`config.mk`:
```
export PLATFORM = ihp-sg13g2
export DESIGN_NAME = proc_controller_flat
export DESIGN_NICKNAME = d
export VERILOG_FILES = /design/src/rtl/proc_controller_if.sv /design/src/rtl/proc_controller.sv /design/src/flat_wrapper.sv
export SDC_FILE = /design/constraint.sdc
export NUM_CORES = 1
export LEC_CHECK = 0
export BUFFER_PORTS_ARGS = -buffer_cell sg13g2_buf_2
export CORE_AREA = 20 20 83 86
export CTS_CLUSTER_DIAMETER = 100
export DETAILED_ROUTE_END_ITERATION = 8
export DIE_AREA = 0 0 103 106
export GPL_TIMING_DRIVEN = 0
export PLACE_DENSITY = 0.45
export SLEW_MARGIN = 20
export SYNTH_ARGS = -nofsm -noshare
export SYNTH_HDL_FRONTEND = slang
export SYNTH_SLANG_ARGS = --single-unit
export TNS_END_PERCENT = 5
```
`constraint.sdc`:
```
create_clock -name CLK -period 0.94 [get_ports CLK]
set_input_delay 0.141 -clock CLK [delete_from_list [all_inputs] [get_ports CLK]]
set_output_delay 0.141 -clock CLK [all_outputs]
set_load 0.1 [all_outputs]
```
`src/rtl/proc_controller_if.sv`:
```
// Handshake and control bundle between the instruction source and proc_controller.
// The master drives EXEC/INSTR; the slave (the controller) drives all strobes.
interface proc_controller_if #(
    parameter int IR_W = 10
);
    logic            EXEC;
    logic [IR_W-1:0] INSTR;
    logic [1:0]      TIME;
    logic            DONE;
    logic            EXTRN;
    logic            RD_OE;
    logic [1:0]      RD_ADDR;
    logic            WR_EN;
    logic [1:0]      WR_ADDR;
    logic            A_IN;
    logic            G_IN;
    logic            G_OUT;
    logic            ALU_SUB;

    modport master (
        output EXEC, INSTR,
        input  TIME, DONE, EXTRN, RD_OE, RD_ADDR, WR_EN, WR_ADDR,
               A_IN, G_IN, G_OUT, ALU_SUB
    );

    modport slave (
        input  EXEC, INSTR,
        output TIME, DONE, EXTRN, RD_OE, RD_ADDR, WR_EN, WR_ADDR,
               A_IN, G_IN, G_OUT, ALU_SUB
    );
endinterface

```
`src/rtl/proc_controller.sv`:
```
// Instruction sequencer for the 10-bit bus processor: latches an instruction on an
// EXEC rising edge and steps T0..T3, decoding bus/regfile/ALU strobes from step and IR.
module proc_controller #(
    parameter int IR_W = 10
) (
    input logic             CLK,
    input logic             RST,
    proc_controller_if.slave bus
);
    typedef enum logic [1:0] {T0 = 2'd0, T1 = 2'd1, T2 = 2'd2, T3 = 2'd3} step_e;

    step_e           step_q, step_d;
    logic [IR_W-1:0] ir_q, ir_d;
    logic            exec_q, exec_d;

    logic [1:0] op, rx, ry;
    logic       done;
    logic       unused_ir;

    assign op        = ir_q[IR_W-1 -: 2];
    assign rx        = ir_q[IR_W-3 -: 2];
    assign ry        = ir_q[IR_W-5 -: 2];
    assign unused_ir = ^ir_q[IR_W-7:0];

    // LOAD/MOV finish in T1, ADD/SUB in T3
    assign done = (!op[1] && step_q == T1) || (op[1] && step_q == T3);

    always_ff @(posedge CLK) begin
        if (RST) begin
            step_q <= T0;
            ir_q   <= '0;
            exec_q <= 1'b1;
        end else begin
            step_q <= step_d;
            ir_q   <= ir_d;
            exec_q <= exec_d;
        end
    end

    always_comb begin
        step_d = step_q;
        ir_d   = ir_q;
        exec_d = bus.EXEC;
        if (step_q == T0) begin
            if (bus.EXEC && !exec_q) begin
                step_d = T1;
                ir_d   = bus.INSTR;
            end
        end else if (done) begin
            step_d = T0;
        end else begin
            step_d = step_e'(step_q + 2'd1);
        end
    end

    always_comb begin
        bus.TIME    = step_q;
        bus.DONE    = done;
        bus.EXTRN   = 1'b0;
        bus.RD_OE   = 1'b0;
        bus.RD_ADDR = rx;
        bus.WR_EN   = 1'b0;
        bus.WR_ADDR = rx;
        bus.A_IN    = 1'b0;
        bus.G_IN    = 1'b0;
        bus.G_OUT   = 1'b0;
        bus.ALU_SUB = 1'b0;
        case (step_q)
            T1: begin
                if (op == 2'b00) begin
                    bus.EXTRN = 1'b1;
                    bus.WR_EN = 1'b1;
                end else if (op == 2'b01) begin
                    bus.RD_ADDR = ry;
                    bus.RD_OE   = 1'b1;
                    bus.WR_EN   = 1'b1;
                end else begin
                    bus.RD_OE = 1'b1;
                    bus.A_IN  = 1'b1;
                end
            end
            T2: begin
                if (op[1]) begin
                    bus.RD_ADDR = ry;
                    bus.RD_OE   = 1'b1;
                    bus.G_IN    = 1'b1;
                    bus.ALU_SUB = op[0];
                end
            end
            T3: begin
                if (op[1]) begin
                    bus.G_OUT = 1'b1;
                    bus.WR_EN = 1'b1;
                end
            end
            default: ;
        endcase
    end
endmodule

```
`src/flat_wrapper.sv`:
```
// flat-port wrapper written by rule: the top's interface ports become plain ports
module proc_controller_flat 
#(
    parameter int IR_W = 10
)
  (CLK, RST, bus_EXEC, bus_INSTR, bus_TIME, bus_DONE, bus_EXTRN, bus_RD_OE, bus_RD_ADDR, bus_WR_EN, bus_WR_ADDR, bus_A_IN, bus_G_IN, bus_G_OUT, bus_ALU_SUB);
  proc_controller_if #(.IR_W(IR_W)) bus_i ();
  input logic CLK;
  input logic RST;
  input wire logic [$bits(bus_i.EXEC)-1:0] bus_EXEC;
  input wire logic [$bits(bus_i.INSTR)-1:0] bus_INSTR;
  output wire logic [$bits(bus_i.TIME)-1:0] bus_TIME;
  output wire logic [$bits(bus_i.DONE)-1:0] bus_DONE;
  output wire logic [$bits(bus_i.EXTRN)-1:0] bus_EXTRN;
  output wire logic [$bits(bus_i.RD_OE)-1:0] bus_RD_OE;
  output wire logic [$bits(bus_i.RD_ADDR)-1:0] bus_RD_ADDR;
  output wire logic [$bits(bus_i.WR_EN)-1:0] bus_WR_EN;
  output wire logic [$bits(bus_i.WR_ADDR)-1:0] bus_WR_ADDR;
  output wire logic [$bits(bus_i.A_IN)-1:0] bus_A_IN;
  output wire logic [$bits(bus_i.G_IN)-1:0] bus_G_IN;
  output wire logic [$bits(bus_i.G_OUT)-1:0] bus_G_OUT;
  output wire logic [$bits(bus_i.ALU_SUB)-1:0] bus_ALU_SUB;
  assign bus_i.EXEC = bus_EXEC;
  assign bus_i.INSTR = bus_INSTR;
  assign bus_TIME = bus_i.TIME;
  assign bus_DONE = bus_i.DONE;
  assign bus_EXTRN = bus_i.EXTRN;
  assign bus_RD_OE = bus_i.RD_OE;
  assign bus_RD_ADDR = bus_i.RD_ADDR;
  assign bus_WR_EN = bus_i.WR_EN;
  assign bus_WR_ADDR = bus_i.WR_ADDR;
  assign bus_A_IN = bus_i.A_IN;
  assign bus_G_IN = bus_i.G_IN;
  assign bus_G_OUT = bus_i.G_OUT;
  assign bus_ALU_SUB = bus_i.ALU_SUB;
  proc_controller #(.IR_W(IR_W)) u_core (.CLK(CLK), .RST(RST), .bus(bus_i));
endmodule
```
==> out/results.ini, run 1 <==
[clock_network]
htreeDepth=1
cts_buffers=3
ctsLongestPathBuffers=2
clkSinkCount=9
root_buffer=buf_2
insertion_delay_ns=0.16
clk_pin_slew_ns=0.06
cts_tree=built

[power_and_ir_drop]
p_leak_nw=147
p_clk_share_pct=18.9
vdd_ir_drop_max_mv=8.18
comb_power_share_pct=15.6
p_switching_uw=169
power_frac_seq_pct=65.5
p_int_uw=643
p_per_area_mw_per_mm2=505
swShare_pct=20.8

[final_layout]
layout.nets=128
num_antenna_cells=0
final_layout_size_suffix_gt1_share_pct=35.1
area_growth_pct=55.8

[logic_synthesis]
yosysUniqueCellTypes=23
yosysWarnings=1
ys_seq_area_share_pct=42.8
netlist_instances=70
syn-cell-area_mm2=0.00103
synth_seq_cells=9
avgSynthCellArea_um2=14.7
synthFlopType=dfrbpq_1

[critical_path]
cp_slowest_stage_delay_ns=0.21
cp_data_required_time_ns=0.80
r2r-end=u_core.ir_q[7]
cp-startpoint=u_core.bus.TIME[1]
end_kind=primary output
endpoint=bus_RD_ADDR[0]
crit_chain=buf_16, nand3b_1, o21ai_1, mux2_1, buf_8
cp_max_fo=4
reg2reg_from=u_core.bus.TIME[1]
ff2ff_path_depth=6
path_depth=5
critPathLaunchType=register
rrSetupSlack_ns=0.02
path_delay_family=flip-flops
critical_path_class=register to primary output
cp_slowest_cell=dfrbpq_2
critPathBufInv=2
critPathArrivalTime_ns=1.05

[flow_run]
drv_cap=0

[floorplanning]
die_w_um=103
start_util_pct=27.3
ios=27
tap_cells=0
num_rows=16
die_area_mm2=0.0109
dieHeight_um=106
fp.coreArea_mm2=0.00377

[global_route]
grt_pass1_vias=626
grt_overflow=0
grt_pass1_wl_um=3850
grt_util_all_layers_pct=3.28
grt_max_degree=9
antenna_found_initial=0

[hold_path]
worst_hold_path_type=input pin to register
min-delay-start=RST

[timing]
rsz0062_at_grt=yes
skew_ns=0.00104
period_share_pct=127
fin_crit_ns=1.19
drv_fanout=0
slew_violations=0
worst-slew-pin-transition_ns=0.284
setup_viol=10
slew_headroom_pct=88.7
fmax_ghz=0.838
hold_viol_final=0
hold_slack_ns=0.0955
fin_ws_ns=-0.253
fin_tns_setup_ns=-1.30

[detailed_routing]
ant_nets=0
drt_iter0_drc=21
wl_um=2450
drtPass1Iterations=3
wl_per_cell_um=21.5
vias_per_cell=4.78
via_count=545
route.detailed.drc=0

[place]
port_buffers=22
dpl.hpwl_um=1890
place.gp.congestion=0.534

[run_status]
status=complete, but fails checks
violations=setup timing

==> sequential cells by signal, summed over array words and instances, names as in the netlist <==
register	count
u_core.bus.TIME	2
u_core.exec_q	1
u_core.ir_q	6
==> per-stage QoR <==
stage	area, um2	power (mW)	utilization, %	cells	setup slack (ns)
after detailed placement	1320	0.650	35.1	104	-0.376
final	1610	0.812	42.5	114	-0.253
after global placement	1300	0.647	34.3	100	-0.209
after CTS	1590	0.819	42.3	113	-0.287
after global routing	1610	0.843	42.5	114	-0.329
after floorplan	1100	0.616	-	78	-0.803
==> kinds of logic (layout without fill, tap and decap cells) <==
group	after synthesis	after routing	synth area share (%)
mux	1	1	1.76
simple gates	31	31	27.3
other cells	1	9	0.704
flops	9	9	42.8
buf+inv	9	45	9.33
xor+xnor	1	1	1.41
compound gates	18	18	16.7
==> worst min path at each step <==
stage               cells after the start        endpoint
floorplan                               1  u_core.ir_q[4]
global placement                        2  u_core.ir_q[4]
detailed placement                      2  u_core.ir_q[4]
CTS                                     2  u_core.ir_q[4]
global route                            2  u_core.ir_q[4]
finish                                  2  u_core.ir_q[4]
==> cell usage in the layout (no fill, tap or decap), types with 3 or more instances in the layout <==
master,Yosys,routed
tiehi,1,9
nand2b_1,3,3
o21ai_1,9,9
dfrbpq_1,9,6
a21oi_1,7,7
buf_8,2,12
and2_1,5,4
buf_1,4,11
dfrbpq_2,0,3
nor2_1,6,5
nand3_1,6,6
buf_2,1,17
==> area by class of cell <==
class | instances | area (um2)
sequential | 9 | 446
multi-input combinational | 51 | 499
tie | 9 | 65.3
clock inverter | 1 | 5.44
clock buffer | 3 | 27.2
timing repair buffer | 34 | 510
inverter | 2 | 12.7
fill | 249 | 2170
buffer | 5 | 39.9
==> cells in the mapped netlist, types with 2 or more instances <==
cell	n	area, um2
dfrbpq_1	9	441
o21ai_1	9	81.6
a21oi_1	7	63.5
nand3_1	6	54.4
nor2_1	6	43.5
and2_1	5	45.4
buf_1	4	29.0
nand2b_1	3	27.2
nor2b_1	3	27.2
buf_8	2	47.2
inv_1	2	10.9
nand3b_1	2	25.4
or2_1	2	18.1
==> metal layers <==
layer | wire [um] | share of wire, % | global-route usage, %
Metal5 | 0 | 0 | 0
Metal4 | 0 | 0 | 0
Metal3 | 1180 | 48 | 5.60
Metal2 | 1270 | 52 | 7.86
==> power by group through the flow <==
stage	Clock, mW	Combinational [mW]	Sequential (mW)
after floorplan	0	0.0732	0.543
after global placement	0	0.107	0.540
after detailed placement	0	0.110	0.540
after CTS	0.161	0.127	0.531
after global routing	0.176	0.136	0.531
final	0.153	0.127	0.532
==> repair_timing <==
| item | 4_1_cts | 5_1_grt |
|---|---|---|
| setup buffers | 7 | 1 |
| pin swaps | 6 | 1 |
| gates resized for setup | 36 | 2 |
| gates cloned | 0 | 0 |
| hold buffers | 0 | 0 |
| endpoints found under the setup margin | 16 | 16 |
No activity file was read; power rests on OpenSTA's default activity.
==> run 2, diff against run 1 <==
--- a/config.mk
+++ b/config.mk
@@ -8,2 +8,4 @@
 export BUFFER_PORTS_ARGS = -buffer_cell sg13g2_buf_2
+export CELL_PAD_IN_SITES_DETAIL_PLACEMENT = 2
+export CELL_PAD_IN_SITES_GLOBAL_PLACEMENT = 2
 export CORE_AREA = 20 20 83 86
@@ -13,3 +15,3 @@
 export GPL_TIMING_DRIVEN = 0
-export PLACE_DENSITY = 0.45
+export PLACE_DENSITY = 0.71
 export SLEW_MARGIN = 20
==> constraint.sdc (replaced) <==
create_clock -name CLK -period 0.94 [get_ports CLK]
set_input_delay 0.188 -clock CLK [delete_from_list [all_inputs] [get_ports CLK]]
set_output_delay 0.188 -clock CLK [all_outputs]
set_load 0.1 [all_outputs]
==> out/results.ini, run 2 (synthesized netlist as in run 1, its figures left out) <==
[timing]
fin_crit_ns=1.24
setup_viol=10
slew_violations=0
fmax_ghz=0.807
skew_ns=0.00327
rsz0062_at_grt=yes
hold_slack_ns=0.138
period_share_pct=132
drv_fanout=0
fin_ws_ns=-0.300
hold_viol_final=0
slew_headroom_pct=89.3
worst-slew-pin-transition_ns=0.269

[power_and_ir_drop]
p_int_uw=646
p_per_area_mw_per_mm2=502
swShare_pct=21.4
total_power_uw=822
p_leak_nw=145
comb_power_share_pct=16.1
p_switching_uw=176
vdd_ir_drop_max_mv=4.33
p_clk_share_pct=19.1
power_frac_seq_pct=64.8

[global_route]
grt_pass1_vias=687
grt_max_degree=9
grt_util_all_layers_pct=3.90
antenna_found_initial=0
grt_pass1_wl_um=4490
grt_overflow=0

[floorplanning]
num_rows=16
die_area_mm2=0.0109
fp.coreArea_mm2=0.00377
dieHeight_um=106
start_util_pct=27.3
ios=27
tap_cells=0
die_w_um=103

[detailed_routing]
wl_um=2820
drt_iter0_drc=22
wl_per_cell_um=24.7
via_count=605
drtPass1Iterations=3
route.detailed.drc=0
ant_nets=0
vias_per_cell=5.31

[run_status]
status=complete, but fails checks
violations=setup timing

[clock_network]
htreeDepth=1
clkSinkCount=9
cts_buffers=3
clk_pin_slew_ns=0.06
cts_tree=built
root_buffer=buf_2
insertion_delay_ns=0.16
ctsLongestPathBuffers=2

[final_layout]
largest_reg_flops=6
multiInputGateArea_um2=499
layout_common_cells=buf_2, buf_8, o21ai_1, tiehi
fill_cells=260
layout.nets=128
top_register=u_core.ir_q
mostFrequentLayoutCell=buf_2
final_layout_size_suffix_gt1_share_pct=38.6
num_antenna_cells=0
area_growth_pct=58.8
seq_area_um2=446

[critical_path]
critPathArrivalTime_ns=1.05
cp_data_required_time_ns=0.75
end_kind=primary output
critPathLaunchType=register
cp_max_fo=6
critical_path_class=register to primary output

[place]
dpl.hpwl_um=2150
place.gp.congestion=0.514
port_buffers=22

[flow_run]
drv_cap=0

[hold_path]
worst_hold_path_type=input pin to register

-- run 2: cell count changes in the layout (fill, tap and decap cells not counted), moves of 2 or more --
cell and change:
buf_1 -4, buf_4 +3, buf_2 +2, buf_8 -2
-- run 2: worst paths after layout --
check	from	endpoint	slack, ns	depth (start not counted)
max	u_core.bus.TIME[1]	bus_RD_ADDR[1]	-0.30	6
min	RST	u_core.ir_q[4]	0.14	2
max reg2reg	u_core.bus.TIME[1]	u_core.ir_q[4]	0.04	6
min reg2reg	u_core.ir_q[4]	u_core.ir_q[4]	0.34	2
-- run 2: layer usage --
layer   vias up  routed length [um]  track usage (%)
Metal1      322                   -                -
Metal2      283                1580             10.5
Metal3        0                1240             5.79
Metal4        0                   0                0
Metal5        -                   0                0
-- run 2: cell type report --
class / count / area share, %
timing repair buffer: 34 / 31.7
multi-input combinational: 51 / 30.5
sequential: 9 / 27.3
tie: 9 / 3.99
buffer: 5 / 3.77
clock buffer: 3 / 1.66
inverter: 2 / 0.776
clock inverter: 1 / 0.333
-- run 2: timing repair --
item / CTS / global route
setup buffers: 7 / 1
resized for setup: 38 / 3
setup endpoints to repair: 17 / 17
pin swaps: 5 / 5
hold buffers: 0 / 0
-- run 2: power groups by stage --
stage	clock network, mW	registers [mW]	logic (mW)
floorplan	0	0.543	0.0732
global placement	0	0.540	0.107
detailed placement	0	0.540	0.111
CTS	0.162	0.532	0.132
global route	0.172	0.532	0.143
finish	0.157	0.532	0.132
-- run 2: per-stage QoR --
stage / area, um2 / std cells / worst slack, ns / util, % / TNS (ns)
after floorplan: 1100 / 78 / -0.850 / - / -3.61
after global placement: 1300 / 100 / -0.227 / 34.3 / -0.649
final: 1640 / 114 / -0.300 / 43.4 / -1.62
after detailed placement: 1320 / 104 / -0.401 / 35.1 / -2.66
after global routing: 1640 / 114 / -0.376 / 43.4 / -2.34
after CTS: 1620 / 113 / -0.315 / 42.9 / -1.61
-- run 2: worst max-delay path, stage by stage (launching register included) --
cell,delay [ns]
dfrbpq_2,0.21
buf_16,0.08
nand3b_1,0.12
buf_2,0.11
and2_1,0.07
a221oi_1,0.13
buf_8,0.16
